--- src/rtl/gram_crg_pkg.sv ---
// -----------------------------------------------------------------------------
// gram_crg_pkg
// Shared definitions for the gram clock-bringup logic.
//   init_state_t    : states of the DDR PHY clock init sequencer
//   DEF_*           : default timing values, in sync-domain clock cycles
//   cnt_width()     : width of a down-counter able to hold the largest timing
//                     value ($clog2(max)+1)
// -----------------------------------------------------------------------------
package gram_crg_pkg;

    typedef enum logic [3:0] {
        ST_IDLE,
        ST_DLL_RST,
        ST_DLL_WAIT,
        ST_FREEZE,
        ST_STOP,
        ST_DDR_RST,
        ST_UNSTOP,
        ST_UNFREEZE,
        ST_DONE
    } init_state_t;

    localparam int DEF_LOCK_FILTER = 16;
    localparam int DEF_T_DLL_RST   = 8;
    localparam int DEF_T_SETTLE    = 4;
    localparam int DEF_T_DDR_RST   = 8;
    localparam int DEF_T_DLL_TMO   = 1024;

    // Width needed to hold the largest of the supplied cycle counts.
    function automatic int cnt_width(input int a, input int b, input int c,
                                     input int d, input int e);
        int m;
        m = a;
        if (b > m) m = b;
        if (c > m) m = c;
        if (d > m) m = d;
        if (e > m) m = e;
        return $clog2(m) + 1;
    endfunction

endpackage

--- src/rtl/gram_lock_filter.sv ---
// -----------------------------------------------------------------------------
// gram_lock_filter
// Saturating high-count filter. Counts consecutive cycles with sig_i high,
// clears on any low cycle, saturates at COUNT (never wraps).
// locked_stable is high in a cycle where sig_i is high and this cycle is at
// least the COUNT-th consecutive high cycle, so a consumer registering on it
// acts on exactly the COUNT-th high sample.
// Ports:
//   clk           in  clock
//   rst           in  synchronous active-high reset
//   sig_i         in  signal to filter (already synchronous to clk)
//   locked_stable out sig_i has been high for COUNT consecutive cycles
// -----------------------------------------------------------------------------
module gram_lock_filter #(
    parameter int WIDTH = 5,
    parameter int COUNT = 16
) (
    input  logic clk,
    input  logic rst,
    input  logic sig_i,
    output logic locked_stable
);

    localparam logic [WIDTH-1:0] COUNT_MAX  = WIDTH'(COUNT);
    localparam logic [WIDTH-1:0] COUNT_LAST = WIDTH'(COUNT - 1);

    logic [WIDTH-1:0] count_q;
    logic [WIDTH-1:0] count_d;

    always_comb begin
        count_d = count_q;
        if (!sig_i) begin
            count_d = '0;
        end else if (count_q != COUNT_MAX) begin
            count_d = count_q + WIDTH'(1);
        end
    end

    always_ff @(posedge clk) begin
        if (rst) begin
            count_q <= '0;
        end else begin
            count_q <= count_d;
        end
    end

    assign locked_stable = sig_i && (count_q >= COUNT_LAST);

endmodule

--- src/rtl/gram_ddrphy_init_seq.sv ---
// -----------------------------------------------------------------------------
// gram_ddrphy_init_seq
// ECP5 DDR clocking bring-up sequencer (sync domain). After pll_lock has been
// stable for LOCK_FILTER cycles it walks: DDRDLL reset, wait for DLL lock,
// freeze DLL/DQSBUF updates, stop ECLKSYNC, pulse CLKDIV/DQSBUF reset,
// restart ECLKSYNC, unfreeze, then raises init_done. Losing pll_lock in any
// state restarts the whole sequence from IDLE.
//
// Optional feature macro: GRAM_INIT_TIMEOUT_EN
//   defined   : DLL lock watchdog. T_DLL_TMO cycles in DLL_WAIT without
//               dll_lock sets init_err (sticky) and retries from DLL_RST.
//               init_err clears on entry to DONE or IDLE.
//   undefined : DLL_WAIT waits forever, init_err tied 0.
//
// Ports:
//   clk        in  sync-domain clock
//   rst        in  synchronous active-high reset
//   pll_lock   in  PLL lock (synchronised to clk)
//   dll_lock   in  DDRDLL lock (synchronised to clk)
//   dll_rst    out DDRDLL reset
//   freeze     out DDRDLL/DQSBUF update freeze
//   stop       out ECLKSYNC stop
//   ddr_rst    out CLKDIV/DQSBUF reset
//   init_done  out PHY clocking ready
//   init_err   out DLL watchdog fired
// All outputs are registered decodes of the state held in the previous cycle.
// -----------------------------------------------------------------------------
module gram_ddrphy_init_seq
    import gram_crg_pkg::*;
#(
    parameter int LOCK_FILTER = DEF_LOCK_FILTER,
    parameter int T_DLL_RST   = DEF_T_DLL_RST,
    parameter int T_SETTLE    = DEF_T_SETTLE,
    parameter int T_DDR_RST   = DEF_T_DDR_RST,
    parameter int T_DLL_TMO   = DEF_T_DLL_TMO
) (
    input  logic clk,
    input  logic rst,
    input  logic pll_lock,
    input  logic dll_lock,
    output logic dll_rst,
    output logic freeze,
    output logic stop,
    output logic ddr_rst,
    output logic init_done,
    output logic init_err
);

    localparam int CW = cnt_width(LOCK_FILTER, T_DLL_RST, T_SETTLE, T_DDR_RST, T_DLL_TMO);

    // Counter reload values: a timed state lasts (load + 1) cycles because
    // the exit happens on the cycle the counter is already zero.
    localparam logic [CW-1:0] LD_DLL_RST = CW'(T_DLL_RST - 1);
    localparam logic [CW-1:0] LD_SETTLE  = CW'(T_SETTLE - 1);
    localparam logic [CW-1:0] LD_DDR_RST = CW'(T_DDR_RST - 1);
`ifdef GRAM_INIT_TIMEOUT_EN
    localparam logic [CW-1:0] LD_DLL_TMO = CW'(T_DLL_TMO - 1);
`else
    localparam logic [CW-1:0] LD_DLL_TMO = '0;
`endif

    init_state_t   state_q;
    logic [CW-1:0] cnt_q;
    logic          pll_stable;

    logic dll_rst_q;
    logic freeze_q;
    logic stop_q;
    logic ddr_rst_q;
    logic init_done_q;

`ifdef GRAM_INIT_TIMEOUT_EN
    logic err_q;
    logic init_err_q;
`endif

    // The filter runs continuously: any pll_lock low cycle clears it, so by
    // the time a lock loss has returned the FSM to IDLE it restarts from 0.
    gram_lock_filter #(
        .WIDTH (CW),
        .COUNT (LOCK_FILTER)
    ) u_pll_filter (
        .clk           (clk),
        .rst           (rst),
        .sig_i         (pll_lock),
        .locked_stable (pll_stable)
    );

    always_ff @(posedge clk) begin
        if (rst) begin
            state_q     <= ST_IDLE;
            cnt_q       <= '0;
            dll_rst_q   <= 1'b1;
            freeze_q    <= 1'b0;
            stop_q      <= 1'b0;
            ddr_rst_q   <= 1'b1;
            init_done_q <= 1'b0;
`ifdef GRAM_INIT_TIMEOUT_EN
            err_q       <= 1'b0;
            init_err_q  <= 1'b0;
`endif
        end else begin
            // Output decode of the current state; lands one cycle after it.
            dll_rst_q   <= (state_q == ST_IDLE) || (state_q == ST_DLL_RST);
            ddr_rst_q   <= (state_q inside {ST_IDLE, ST_DLL_RST, ST_DLL_WAIT,
                                            ST_FREEZE, ST_STOP, ST_DDR_RST});
            freeze_q    <= (state_q inside {ST_FREEZE, ST_STOP, ST_DDR_RST, ST_UNSTOP});
            stop_q      <= (state_q inside {ST_STOP, ST_DDR_RST});
            init_done_q <= (state_q == ST_DONE);
`ifdef GRAM_INIT_TIMEOUT_EN
            init_err_q  <= err_q;
`endif

            // Lock loss outranks every other transition.
            if (!pll_lock && (state_q != ST_IDLE)) begin
                state_q <= ST_IDLE;
                cnt_q   <= '0;
`ifdef GRAM_INIT_TIMEOUT_EN
                err_q   <= 1'b0;
`endif
            end else begin
                case (state_q)
                    ST_IDLE: begin
                        if (pll_stable) begin
                            state_q <= ST_DLL_RST;
                            cnt_q   <= LD_DLL_RST;
                        end
                    end
                    ST_DLL_RST: begin
                        if (cnt_q == '0) begin
                            state_q <= ST_DLL_WAIT;
                            cnt_q   <= LD_DLL_TMO;
                        end else begin
                            cnt_q <= cnt_q - CW'(1);
                        end
                    end
                    ST_DLL_WAIT: begin
                        if (dll_lock) begin
                            state_q <= ST_FREEZE;
                            cnt_q   <= LD_SETTLE;
                        end
`ifdef GRAM_INIT_TIMEOUT_EN
                        else if (cnt_q == '0) begin
                            // Watchdog expired: flag it and retry the DLL reset.
                            state_q <= ST_DLL_RST;
                            cnt_q   <= LD_DLL_RST;
                            err_q   <= 1'b1;
                        end else begin
                            cnt_q <= cnt_q - CW'(1);
                        end
`endif
                    end
                    ST_FREEZE: begin
                        if (cnt_q == '0) begin
                            state_q <= ST_STOP;
                            cnt_q   <= LD_SETTLE;
                        end else begin
                            cnt_q <= cnt_q - CW'(1);
                        end
                    end
                    ST_STOP: begin
                        if (cnt_q == '0) begin
                            state_q <= ST_DDR_RST;
                            cnt_q   <= LD_DDR_RST;
                        end else begin
                            cnt_q <= cnt_q - CW'(1);
                        end
                    end
                    ST_DDR_RST: begin
                        if (cnt_q == '0) begin
                            state_q <= ST_UNSTOP;
                            cnt_q   <= LD_SETTLE;
                        end else begin
                            cnt_q <= cnt_q - CW'(1);
                        end
                    end
                    ST_UNSTOP: begin
                        if (cnt_q == '0) begin
                            state_q <= ST_UNFREEZE;
                            cnt_q   <= LD_SETTLE;
                        end else begin
                            cnt_q <= cnt_q - CW'(1);
                        end
                    end
                    ST_UNFREEZE: begin
                        if (cnt_q == '0) begin
                            state_q <= ST_DONE;
                            cnt_q   <= '0;
`ifdef GRAM_INIT_TIMEOUT_EN
                            err_q   <= 1'b0;
`endif
                        end else begin
                            cnt_q <= cnt_q - CW'(1);
                        end
                    end
                    ST_DONE: begin
                        // Terminal: dll_lock is no longer watched here.
                        state_q <= ST_DONE;
                    end
                    default: begin
                        state_q <= ST_IDLE;
                        cnt_q   <= '0;
                    end
                endcase
            end
        end
    end

    assign dll_rst   = dll_rst_q;
    assign freeze    = freeze_q;
    assign stop      = stop_q;
    assign ddr_rst   = ddr_rst_q;
    assign init_done = init_done_q;
`ifdef GRAM_INIT_TIMEOUT_EN
    assign init_err  = init_err_q;
`else
    assign init_err  = 1'b0;
`endif

endmodule

--- config.mk ---
export PLATFORM = ihp-sg13g2
export DESIGN_NAME = gram_ddrphy_init_seq
export DESIGN_NICKNAME = d
export VERILOG_FILES = /design/src/rtl/gram_crg_pkg.sv /design/src/rtl/gram_lock_filter.sv /design/src/rtl/gram_ddrphy_init_seq.sv
export SDC_FILE = /design/constraint.sdc
export NUM_CORES = 1
export LEC_CHECK = 0
export BUFFER_PORTS_ARGS = -buffer_cell sg13g2_buf_2
export CORE_UTILIZATION = 40
export CTS_BUF_LIST = sg13g2_buf_16
export DETAILED_ROUTE_END_ITERATION = 8
export GPL_ROUTABILITY_DRIVEN = 0
export HOLD_SLACK_MARGIN = 0.1
export PLACE_DENSITY = 0.62
export RECOVER_POWER = 50
export SYNTH_ARGS = -nofsm -noshare
export SYNTH_HDL_FRONTEND = slang
export SYNTH_HIERARCHICAL = 1
export SYNTH_SLANG_ARGS = --single-unit
export TNS_END_PERCENT = 10
--- constraint.sdc ---
create_clock -name clk -period 1.25 [get_ports clk]
set_clock_uncertainty 0.05 [all_clocks]
set_input_delay 0.125 -clock clk [delete_from_list [all_inputs] [get_ports clk]]
set_output_delay 0.125 -clock clk [all_outputs]
set_load 0.02 [all_outputs]
--- ihp-sg13g2_excerpts/config.mk ---
# Some lines of ihp-sg13g2/config.mk
# The design's config.mk overrides what is set with ?=.
export DONT_USE_CELLS += \
sg13g2_lgcp_1 \
sg13g2_sighold \
sg13g2_slgcp_1 \
sg13g2_dfrbp_2
export MIN_ROUTING_LAYER    ?= Metal2
export MAX_ROUTING_LAYER    ?= Metal5
--- ihp-sg13g2_excerpts/tech.lef ---
# Some lines of ihp-sg13g2/lef/sg13g2_tech.lef
LAYER Metal1
  TYPE ROUTING ;
  DIRECTION HORIZONTAL ;
  PITCH 0.42 ;
  WIDTH 0.16 ;
END Metal1
LAYER Metal2
  TYPE ROUTING ;
  DIRECTION VERTICAL ;
  PITCH 0.48 ;
  WIDTH 0.20 ;
END Metal2
LAYER Metal3
  TYPE ROUTING ;
  DIRECTION HORIZONTAL ;
  PITCH 0.42 ;
  WIDTH 0.20 ;
END Metal3
LAYER Metal4
  TYPE ROUTING ;
  DIRECTION VERTICAL ;
  PITCH 0.48 ;
  WIDTH 0.20 ;
END Metal4
LAYER Metal5
  TYPE ROUTING ;
  DIRECTION HORIZONTAL ;
  PITCH 0.42 ;
  WIDTH 0.20 ;
END Metal5
# Some lines of ihp-sg13g2/lef/sg13g2_stdcell.lef
SITE CoreSite
  CLASS CORE ;
  SIZE 0.48 BY 3.78 ;
END CoreSite
--- ihp-sg13g2_excerpts/setRC.tcl ---
# Some lines of ihp-sg13g2/setRC.tcl
# kohm/um and pF/um, for estimates until the routed wires are extracted.
set_layer_rc -layer Metal2 -resistance 2.53519E-03 -capacitance 1.69121E-04
set_layer_rc -layer Metal3 -resistance 1.54329E-03 -capacitance 1.82832E-04
set_layer_rc -layer Metal4 -resistance 6.31424E-04 -capacitance 1.66454E-04
set_layer_rc -layer Metal5 -resistance 6.84051E-04 -capacitance 8.57431E-05
set_wire_rc -signal -resistance 2.07259E-03 -capacitance 1.73072E-04
set_wire_rc -clock -resistance 2.48603E-03 -capacitance 1.44812E-04
--- ihp-sg13g2_excerpts/cells.lib ---
/* Excerpt of the cell library that the flow read, with its values unchanged. Cells: for some kinds
   of gate, the type with the most total area after synthesis. Some cells of the worst setup path
   after layout are included. Some of that path's arcs have their delay table, in full. Further
   tables are examples, with their first few index points only. Everything else is left out. */
/* ihp-sg13g2/lib/sg13g2_stdcell_typ_1p20V_25C.lib */
library (sg13g2_stdcell_typ_1p20V_25C) {
  delay_model : table_lookup;
  capacitive_load_unit (1,pf);
  leakage_power_unit : "1pW";
  time_unit : "1ns";
  voltage_unit : "1V";
  nom_temperature : 25;
  nom_voltage : 1.2;
  operating_conditions (sg13g2_stdcell_typ_1p20V_25C) {
    process : 1;
    temperature : 25;
    voltage : 1.2;
  }
  lu_table_template (TIMING_DELAY_7x7ds1) {
    variable_1 : input_net_transition;
    variable_2 : total_output_net_capacitance;
  }
  power_lut_template (passive_POWER_7x1ds1) {
    variable_1 : input_transition_time;
  }
  cell (sg13g2_a21oi_1) {
    area : 9.072;
    cell_leakage_power : 114.477;
    pin (Y) {
      direction : "output";
      function : "!((A1*A2)+B1)";
      timing () {
        related_pin : "A2";
        timing_sense : negative_unate;
        timing_type : combinational;
        cell_rise (TIMING_DELAY_7x7ds1) {
          index_1 ("0.0186, 0.0966, 0.174, 0.3294, 0.6408, 1.263, 2.5074");
          index_2 ("0.001, 0.0234, 0.039, 0.0648, 0.108, 0.18, 0.3");
          values ( \
            "0.0549455, 0.186451, 0.276798, 0.42621, 0.675843, 1.09195, 1.7847", \
            "0.0831245, 0.219637, 0.310125, 0.459486, 0.709508, 1.12567, 1.81979", \
            "0.100136, 0.247476, 0.338835, 0.488364, 0.738427, 1.15533, 1.84734", \
            "0.12236, 0.296557, 0.393826, 0.546295, 0.796906, 1.21322, 1.90683", \
            "0.149599, 0.375366, 0.487611, 0.654506, 0.914106, 1.33362, 2.02739", \
            "0.180584, 0.486707, 0.627909, 0.826543, 1.11728, 1.56075, 2.26428", \
            "0.221985, 0.635455, 0.826465, 1.08257, 1.43728, 1.94731, 2.70578" \
          );
        }
      }
    }
    pin (A1) {
      direction : "input";
      capacitance : 0.00301392;
    }
    pin (A2) {
      direction : "input";
      capacitance : 0.00304949;
    }
    pin (B1) {
      direction : "input";
      capacitance : 0.00287829;
    }
  }
  cell (sg13g2_dfrbpq_1) {
    area : 48.9888;
    cell_leakage_power : 510.516;
    pin (Q) {
      direction : "output";
      function : "IQ";
    }
    pin (CLK) {
      direction : "input";
      capacitance : 0.00276968;
      internal_power () {
        rise_power (passive_POWER_7x1ds1) {
          index_1 ("0.0186, 0.0966, 0.174");
          values ( \
            "0.0110468, 0.0106605, 0.0106869" \
          );
        }
      }
    }
    pin (D) {
      direction : "input";
      capacitance : 0.00141962;
    }
    pin (RESET_B) {
      direction : "input";
      capacitance : 0.00508666;
    }
    ff (IQ,IQN) {
      clear : "RESET_B'";
      clocked_on : "CLK";
      next_state : "D";
    }
  }
  cell (sg13g2_nand2_1) {
    area : 7.2576;
    cell_leakage_power : 81.2456;
    pin (Y) {
      direction : "output";
      function : "!(A*B)";
    }
    pin (A) {
      direction : "input";
      capacitance : 0.00288593;
    }
    pin (B) {
      direction : "input";
      capacitance : 0.00297812;
    }
  }
  cell (sg13g2_nor2_1) {
    area : 7.2576;
    cell_leakage_power : 82.9235;
    pin (Y) {
      direction : "output";
      function : "!(A+B)";
    }
    pin (A) {
      direction : "input";
      capacitance : 0.00304068;
    }
    pin (B) {
      direction : "input";
      capacitance : 0.00291906;
    }
  }
  cell (sg13g2_nor4_2) {
    area : 21.7728;
    pin (Y) {
      direction : "output";
      function : "!(A+B+C+D)";
      timing () {
        related_pin : "A";
        timing_sense : negative_unate;
        timing_type : combinational;
        cell_rise (TIMING_DELAY_7x7ds1) {
          index_1 ("0.0186, 0.0966, 0.174, 0.3294, 0.6408, 1.263, 2.5074");
          index_2 ("0.001, 0.0468, 0.078, 0.1296, 0.216, 0.36, 0.6");
          values ( \
            "0.111204, 0.386114, 0.570494, 0.875226, 1.38517, 2.23498, 3.65122", \
            "0.13666, 0.41212, 0.597162, 0.9026, 1.41326, 2.26325, 3.67965", \
            "0.153314, 0.431654, 0.616906, 0.92241, 1.43355, 2.28362, 3.69974", \
            "0.175937, 0.465974, 0.651832, 0.95763, 1.47227, 2.31937, 3.73643", \
            "0.202236, 0.523651, 0.715443, 1.02435, 1.53574, 2.3867, 3.80406", \
            "0.226634, 0.61119, 0.819002, 1.14323, 1.66535, 2.51877, 3.93516", \
            "0.251214, 0.738489, 0.981652, 1.3404, 1.89618, 2.77534, 4.20275" \
          );
        }
      }
    }
    pin (A) {
      direction : "input";
      capacitance : 0.00575888;
    }
    pin (B) {
      direction : "input";
      capacitance : 0.00571716;
    }
    pin (C) {
      direction : "input";
      capacitance : 0.00567206;
    }
    pin (D) {
      direction : "input";
      capacitance : 0.00553397;
    }
  }
  cell (sg13g2_o21ai_1) {
    area : 9.072;
    cell_leakage_power : 126.64;
    pin (Y) {
      direction : "output";
      function : "!((A1+A2)*B1)";
    }
    pin (A1) {
      direction : "input";
      capacitance : 0.00337155;
    }
    pin (A2) {
      direction : "input";
      capacitance : 0.0033406;
    }
    pin (B1) {
      direction : "input";
      capacitance : 0.00320963;
    }
  }
}
Word level (Yosys, flattened, before mapping)
Cells that the tools add are included.
Widths: inputs -> output; s select.
{"block": "word_totals", "elab_cells": 61, "reg_bits": 31, "input_bits": 4, "output_inout_bits": 6}
{"block": "op_classes", "eq_ne": 17, "n_reduce_logical": 16, "order_cmp": 1, "mux": 15, "n_addsub": 2, "bitwise": 2}
{"operator": "$pmux 11 s6", "n": 1}
{"operator": "$mux 11", "n": 5}
{"operator": "$pmux 4 s9", "n": 1}
{"operator": "$mux 4", "n": 8}
{"operator": "$eq 4x3->1 const B", "n": 4}
{"operator": "$add 11x1->11 const B", "n": 1}
{"operator": "$ge 11x4->1 const B", "n": 1}
{"operator": "$logic_not 11->1", "n": 1}
{"operator": "$ne 11x5->1 const B", "n": 1}
{"operator": "$sub 11x1->11 const B", "n": 1}
{"operator": "$ne 2x1->1 const B", "n": 5}
{"operator": "$eq 4x2->1 const B", "n": 2}
{"operator": "$reduce_and 8->1", "n": 1}
{"operator": "$reduce_bool 4->1", "n": 2}
{"operator": "$ne 2x2->1 const B", "n": 3}
{"operator": "$reduce_bool 6->1", "n": 1}
{"operator": "$reduce_or 2->1", "n": 3}
{"operator": "$eq 4x1->1 const B", "n": 1}
{"operator": "$eq 4x4->1 const B", "n": 1}
{"operator": "$logic_not 4->1", "n": 1}
{"operator": "$reduce_and 3->1", "n": 1}
{"operator": "$reduce_or 3->1", "n": 1}
{"operator": "$logic_and 1x1->1", "n": 2}
{"operator": "$not 1->1", "n": 2}
{"operator": "3 further kinds", "n": 3}

Longest topological paths before layout
{"block": "logic_depth", "word_depth": 4, "depth_mapped": 9, "depth_no_buf": 7}

Hierarchy
Netlist, hierarchy kept.
{"module": "gram_ddrphy_init_seq", "area_each_um2": 2010.3, "cells_each": 131, "n_inst": 1}
{"module": "gram_lock_filter", "area_each_um2": 1079.6, "cells_each": 64, "n_inst": 1}

Least setup slack after synthesis
OpenSTA, ideal clock, no wires.
{"block": "synth_path", "kind": "reg-to-reg", "from": "register u_pll_filter.count_q[1]", "to": "register cnt_q[1]", "path_slack_ns": 0.036, "stages_incl_launch_ff": 10, "arrival_ns": 1.026, "period_less_slack_ns": 1.214, "path_cell_list": "dfrbpq_1 > nand4_1 > buf_4 > nand4_1 > and2_1 > nand2_1 > and3_1 > buf_2 > a21o_1 > a221oi_1"}
{"block": "synth_via", "elab_chain_len": 4}
{"element": "from (decl)", "line_no": "gram_lock_filter.sv:27", "rtl": "logic [WIDTH-1:0] count_q;"}
{"element": "from (signal assigned)", "line_no": "gram_lock_filter.sv:43", "rtl": "count_q <= count_d;"}
{"element": "$ge 11x4->1", "line_no": "gram_lock_filter.sv:47", "rtl": "assign locked_stable = sig_i && (count_q >= COUNT_LAST);"}
{"element": "$logic_and 1x1->1", "line_no": "gram_lock_filter.sv:47"}
{"element": "net pll_stable", "line_no": "gram_ddrphy_init_seq.sv:64", "rtl": "logic pll_stable;"}
{"element": "$ne 2x2->1 (no source line)"}
{"element": "$reduce_and 3->1 (no source line)"}
{"element": "to (signal assigned)", "line_no": "gram_ddrphy_init_seq.sv:134", "rtl": "cnt_q <= cnt_q - CW'(1);"}
{"element": "to (signal assigned)", "line_no": "gram_ddrphy_init_seq.sv:158", "rtl": "cnt_q <= cnt_q - CW'(1);"}
{"element": "to (signal assigned)", "line_no": "gram_ddrphy_init_seq.sv:166", "rtl": "cnt_q <= cnt_q - CW'(1);"}
{"element": "to (decl)", "line_no": "gram_ddrphy_init_seq.sv:63", "rtl": "logic [CW-1:0] cnt_q;"}
The timed path passes the listed nets, and every way through them passes these cells.
A chain may end at the register's enable or synchronous reset.

Worst setup path after layout
{"block": "layout_path", "from": "register u_pll_filter.count_q[8]", "to": "register cnt_q[3]"}
The elaborated chain is that of the path after synthesis.

Use of the excerpt's cells after synthesis
{"lib_cell": "dfrbpq_1", "n": 31, "area_um2": 1518.7}
{"lib_cell": "nor2_1", "n": 23, "area_um2": 166.9}
{"lib_cell": "o21ai_1", "n": 17, "area_um2": 154.2}
{"lib_cell": "a21oi_1", "n": 15, "area_um2": 136.1}
{"lib_cell": "nand2_1", "n": 18, "area_um2": 130.6}
{"lib_cell": "nor4_2", "n": 1, "area_um2": 21.8}
{"lib_cell": "types not in the excerpt (28)", "n": 90, "area_um2": 961.6}
{"lib_cell": "all cells", "n": 195, "area_um2": 3089.9}

Cell delays on the worst setup path of the routed design
Extracted parasitics: loads include the wires, and delays are computed at the effective capacitance, not at the whole load.
{"block": "layout_launch", "kind": "reg-to-reg", "launch_clock_arrival_ns": 0.1577}
{"lib_cell": "dfrbpq_1", "arc": "CLK to Q", "edges": "rise to fall", "wire_delay_in_ns": 0.0000, "input_transition_ns": 0.0204, "output_load_pF": 0.0090, "arc_delay_ns": 0.1746, "out_arrival_ns": 0.3324}
{"lib_cell": "nor4_2", "arc": "A to Y", "edges": "fall to rise", "wire_delay_in_ns": 0.0000, "input_transition_ns": 0.0363, "output_load_pF": 0.0066, "arc_delay_ns": 0.1506, "out_arrival_ns": 0.4830}
{"lib_cell": "nand4_1", "arc": "A to Y", "edges": "rise to fall", "wire_delay_in_ns": 0.0000, "input_transition_ns": 0.1176, "output_load_pF": 0.0050, "arc_delay_ns": 0.1225, "out_arrival_ns": 0.6055}
{"lib_cell": "and2_2", "arc": "A to X", "edges": "fall to fall", "wire_delay_in_ns": 0.0001, "input_transition_ns": 0.1032, "output_load_pF": 0.0134, "arc_delay_ns": 0.1277, "out_arrival_ns": 0.7332}
{"lib_cell": "nand2_2", "arc": "A to Y", "edges": "fall to rise", "wire_delay_in_ns": 0.0002, "input_transition_ns": 0.0366, "output_load_pF": 0.0085, "arc_delay_ns": 0.0364, "out_arrival_ns": 0.7699}
{"lib_cell": "and3_2", "arc": "C to X", "edges": "rise to rise", "wire_delay_in_ns": 0.0001, "input_transition_ns": 0.0438, "output_load_pF": 0.0217, "arc_delay_ns": 0.1747, "out_arrival_ns": 0.9447}
{"lib_cell": "buf_2", "arc": "A to X", "edges": "rise to rise", "wire_delay_in_ns": 0.0003, "input_transition_ns": 0.0693, "output_load_pF": 0.0142, "arc_delay_ns": 0.1008, "out_arrival_ns": 1.0458}
{"lib_cell": "o21ai_1", "arc": "A1 to Y", "edges": "rise to fall", "wire_delay_in_ns": 0.0001, "input_transition_ns": 0.0410, "output_load_pF": 0.0037, "arc_delay_ns": 0.0660, "out_arrival_ns": 1.1119}
{"lib_cell": "a21oi_1", "arc": "A2 to Y", "edges": "fall to rise", "wire_delay_in_ns": 0.0000, "input_transition_ns": 0.0433, "output_load_pF": 0.0021, "arc_delay_ns": 0.0706, "out_arrival_ns": 1.1825}
{"block": "layout_path_end", "arrival_ns": 1.1825, "t_required_ns": 1.2348, "path_slack_ns": 0.0522}

==> impl_metrics.csv <==
group,metric,value,unit
critical_path,critPathArrivalTime,1.18,ns
power,power.density,992,mW/mm^2
die,rows,22,
sta,fmax,835,MHz
sta,timing.final.crit_share,0.958,
clock_network,cts_max_level,3,
place,placed_area,0.00357,sq mm
critical_path,crit_fanout,3,
layout,fillers,407,
clock_network,cts_sinks,31,
detailed_routing,vias,1464,
detailed_routing,avgRoutedWirePerCell,18.5,um
detailed_routing,ant_nets,0,
grt,grt_max_degree,9,
die,dieWidth,123,um
critical_path,path_buf_inv,1,
run_status,status,"finished clean",
power,power.switching,1.01,mW
logic_synthesis,ys_types,34,
die,taps,0,
sta,rsz0062_at_grt,"true",
clock_network,clk_pin_slew_worst_paths,0.02,ns
clock_network,insertion_delay,0.16,ns
layout,seq_area,0.00152,sq mm
power,swShare,0.252,
grt,overflow,0,
power,p_leak,225,nW
clock_network,cts_root_buf,"buf_16",
power,pwr-share-clk,0.350,
sta,hold_viol,0,
detailed_routing,routed_wl,5.00,mm
sta,finalCriticalPeriod,1.20,ns
layout,design_area,0.00403,sq mm
detailed_routing,drt-initial-drc-count,33,
sta,finalMaxSlewViolations,0,
critical_path,max_stage_delay,0.17,ns
layout,final_nets,276,
detailed_routing,drc,0,
layout,final_core_util,0.554,
sta,slew_headroom,0.814,
hold_path,hold_class,"in -> reg",
sta,setup_viol_count_final,0,
logic_synthesis,synthCells,195,
sta,drv_fanout,0,
layout,antenna_cells,0,
logic_synthesis,synth.avg_cell_area,15.8,sq um
clock_network,cts_buffer_depth,2,
grt,grt_pass1_vias,1504,
logic_synthesis,synth_warnings,4,
logic_synthesis,synth-main-ff-cell,"dfrbpq_1",
detailed_routing,vias_per_cell,5.40,
die,die_h,123,um
critical_path,startpoint_type,"flip-flop",
critical_path,cp-end-kind,"flip-flop",
layout,syn2layout_area_growth,30.4,%
layout,multiInputGateArea,0.00144,sq mm
power,comb_power_share,0.253,
detailed_routing,dr.pass1.iters,4,
place,port_buffers,8,
place,post-dp-hpwl,3.77,mm
die,dieArea,0.0151,sq mm
power,p_int,2.99,mW
layout,layout-drive-gt1-share,0.0923,
die,num_io_pins,10,
die,core_area,0.00726,sq mm
sta,fin_setup_tns,0,ns
logic_synthesis,ys_seq_area_frac,0.491,
sta,worst_pin_slew,0.466,ns
grt,grtUsageTotal,0.0486,
critical_path,cp_top_family,"simple AND/OR/NAND/NOR gates",
critical_path,crit_type,"reg -> reg",
critical_path,crit_chain,"nor4_2 > nand4_1 > and2_2 > nand2_2 > and3_2 > buf_2 > o21ai_1 > a21oi_1",
critical_path,cp_data_required_time,1.23,ns
layout,fin_cells,271,
die,initial_core_util,0.425,
grt,antenna_found_initial,0,
clock_network,cts_tree,"built",
flow_run,maxCapViolations,0,
critical_path,cpMaxStageDelayCell,"dfrbpq_1",
clock_network,numCtsBuffers,9,
logic_synthesis,syn_area,0.00309,sq mm
grt,grt_pass1_wl,8.22,mm
logic_synthesis,yosys_register_bits,31,
place,dpl.cell_count,257,
power,seqPwrFrac,0.397,
power,peakVddDrop,10.6,mV
[registers in the layout (all words and copies together) (netlist names)]
| signal | flops |
|---|---|
| dll_rst | 1 |
| state_q | 4 |
| stop | 1 |
| cnt_q | 11 |
| init_done | 1 |
| freeze | 1 |
| u_pll_filter/count_q | 11 |
| ddr_rst | 1 |
[tightest hold or removal path, cell delays in order]
cell and delay [ns]:
buf_2 0.07, nand2b_1 0.14, a21oi_1 0.06
[power by group through the flow]
| stage | combinational (mW) | sequential [mW] | clock (mW) |
|---|---|---|---|
| floorplan | 0.658 | 1.60 | 0 |
| global placement | 0.984 | 1.59 | 0 |
| detailed placement | 0.976 | 1.59 | 0 |
| CTS | 0.992 | 1.59 | 1.42 |
| global route | 1.14 | 1.60 | 1.47 |
| finish | 1.01 | 1.58 | 1.40 |
[cell usage after synthesis, types with 3 or more instances]
cell type	instances	share of area
a21oi_1	15	0.044
a221oi_1	4	0.019
and2_1	8	0.023
buf_1	3	0.0070
buf_2	4	0.012
dfrbpq_1	31	0.49
inv_1	8	0.014
mux2_1	3	0.018
nand2_1	18	0.042
nand2b_1	3	0.0088
nand3_1	5	0.015
nand4_1	4	0.014
nor2_1	23	0.054
nor2b_1	3	0.0088
nor3_1	10	0.029
nor4_1	6	0.021
o21ai_1	17	0.050
xnor2_1	3	0.014
xor2_1	3	0.014
[layer usage]
metal   wire, um  GRT usage
Metal5         0          0
Metal4        52          0
Metal3      2380     0.0836
Metal2      2570      0.114
[cell families (layout without fill, tap and decap cells)]
family,Yosys count,after routing,share of synthesized area
other,3,32,0.00705
xor gates and xnor gates,6,6,0.0282
DFF,31,31,0.491
AOI/OAI and AO/OA,39,39,0.124
and+or+nand+nor,96,96,0.289
buffers and inverters,17,64,0.0423
muxes,3,3,0.0176
[final timing paths]
kind	start	to	slack (ns)	cells past startpoint
hold reg to reg	cnt_q[10]	cnt_q[10]	0.26	1
setup reg to reg	u_pll_filter/count_q[8]	cnt_q[3]	0.05	8
hold / removal	pll_lock	u_pll_filter/count_q[5]	0.23	3
setup / recovery	u_pll_filter/count_q[8]	cnt_q[3]	0.05	8
[metrics by stage]
step	hold WS (ns)	power, mW	setup WS, ns
finish	0.227	4.00	0.0522
global route	0.235	4.20	-0.0155
CTS	0.217	4.00	0.0158
detailed placement	0.251	2.57	-0.0207
global placement	0.251	2.58	0.00647
floorplan	0.131	2.25	0.0356
[cells in the final DEF, fill, tap and decap left out, types with 4 or more instances in the layout]
cell	netlist	routed
a21oi_1	15	15
a221oi_1	4	4
and2_1	8	7
buf_1	3	38
buf_16	0	9
buf_2	4	5
dfrbpq_1	31	31
inv_1	8	9
nand2_1	18	17
nand3_1	5	5
nand4_1	4	4
nor2_1	23	23
nor3_1	10	10
nor4_1	6	5
o21ai_1	17	17
tiehi	2	31
[final cells by class]
class | instances | share of cell area
timing repair buffer | 46 | 0.0955
inverter | 8 | 0.0108
multi-input combinational | 144 | 0.356
clock inverter | 1 | 0.00135
sequential | 31 | 0.377
tie | 32 | 0.0577
clock buffer | 9 | 0.101
[what timing repair did]
item / in CTS / in global routing
gates resized for setup: 2 / 2
endpoints found under the hold margin: 3 / 0
endpoints found under the setup margin: 10 / 15
hold buffers: 1 / 0
setup buffers: 0 / 3
pin swaps: 0 / 7
(Power assumes the default switching activity.)
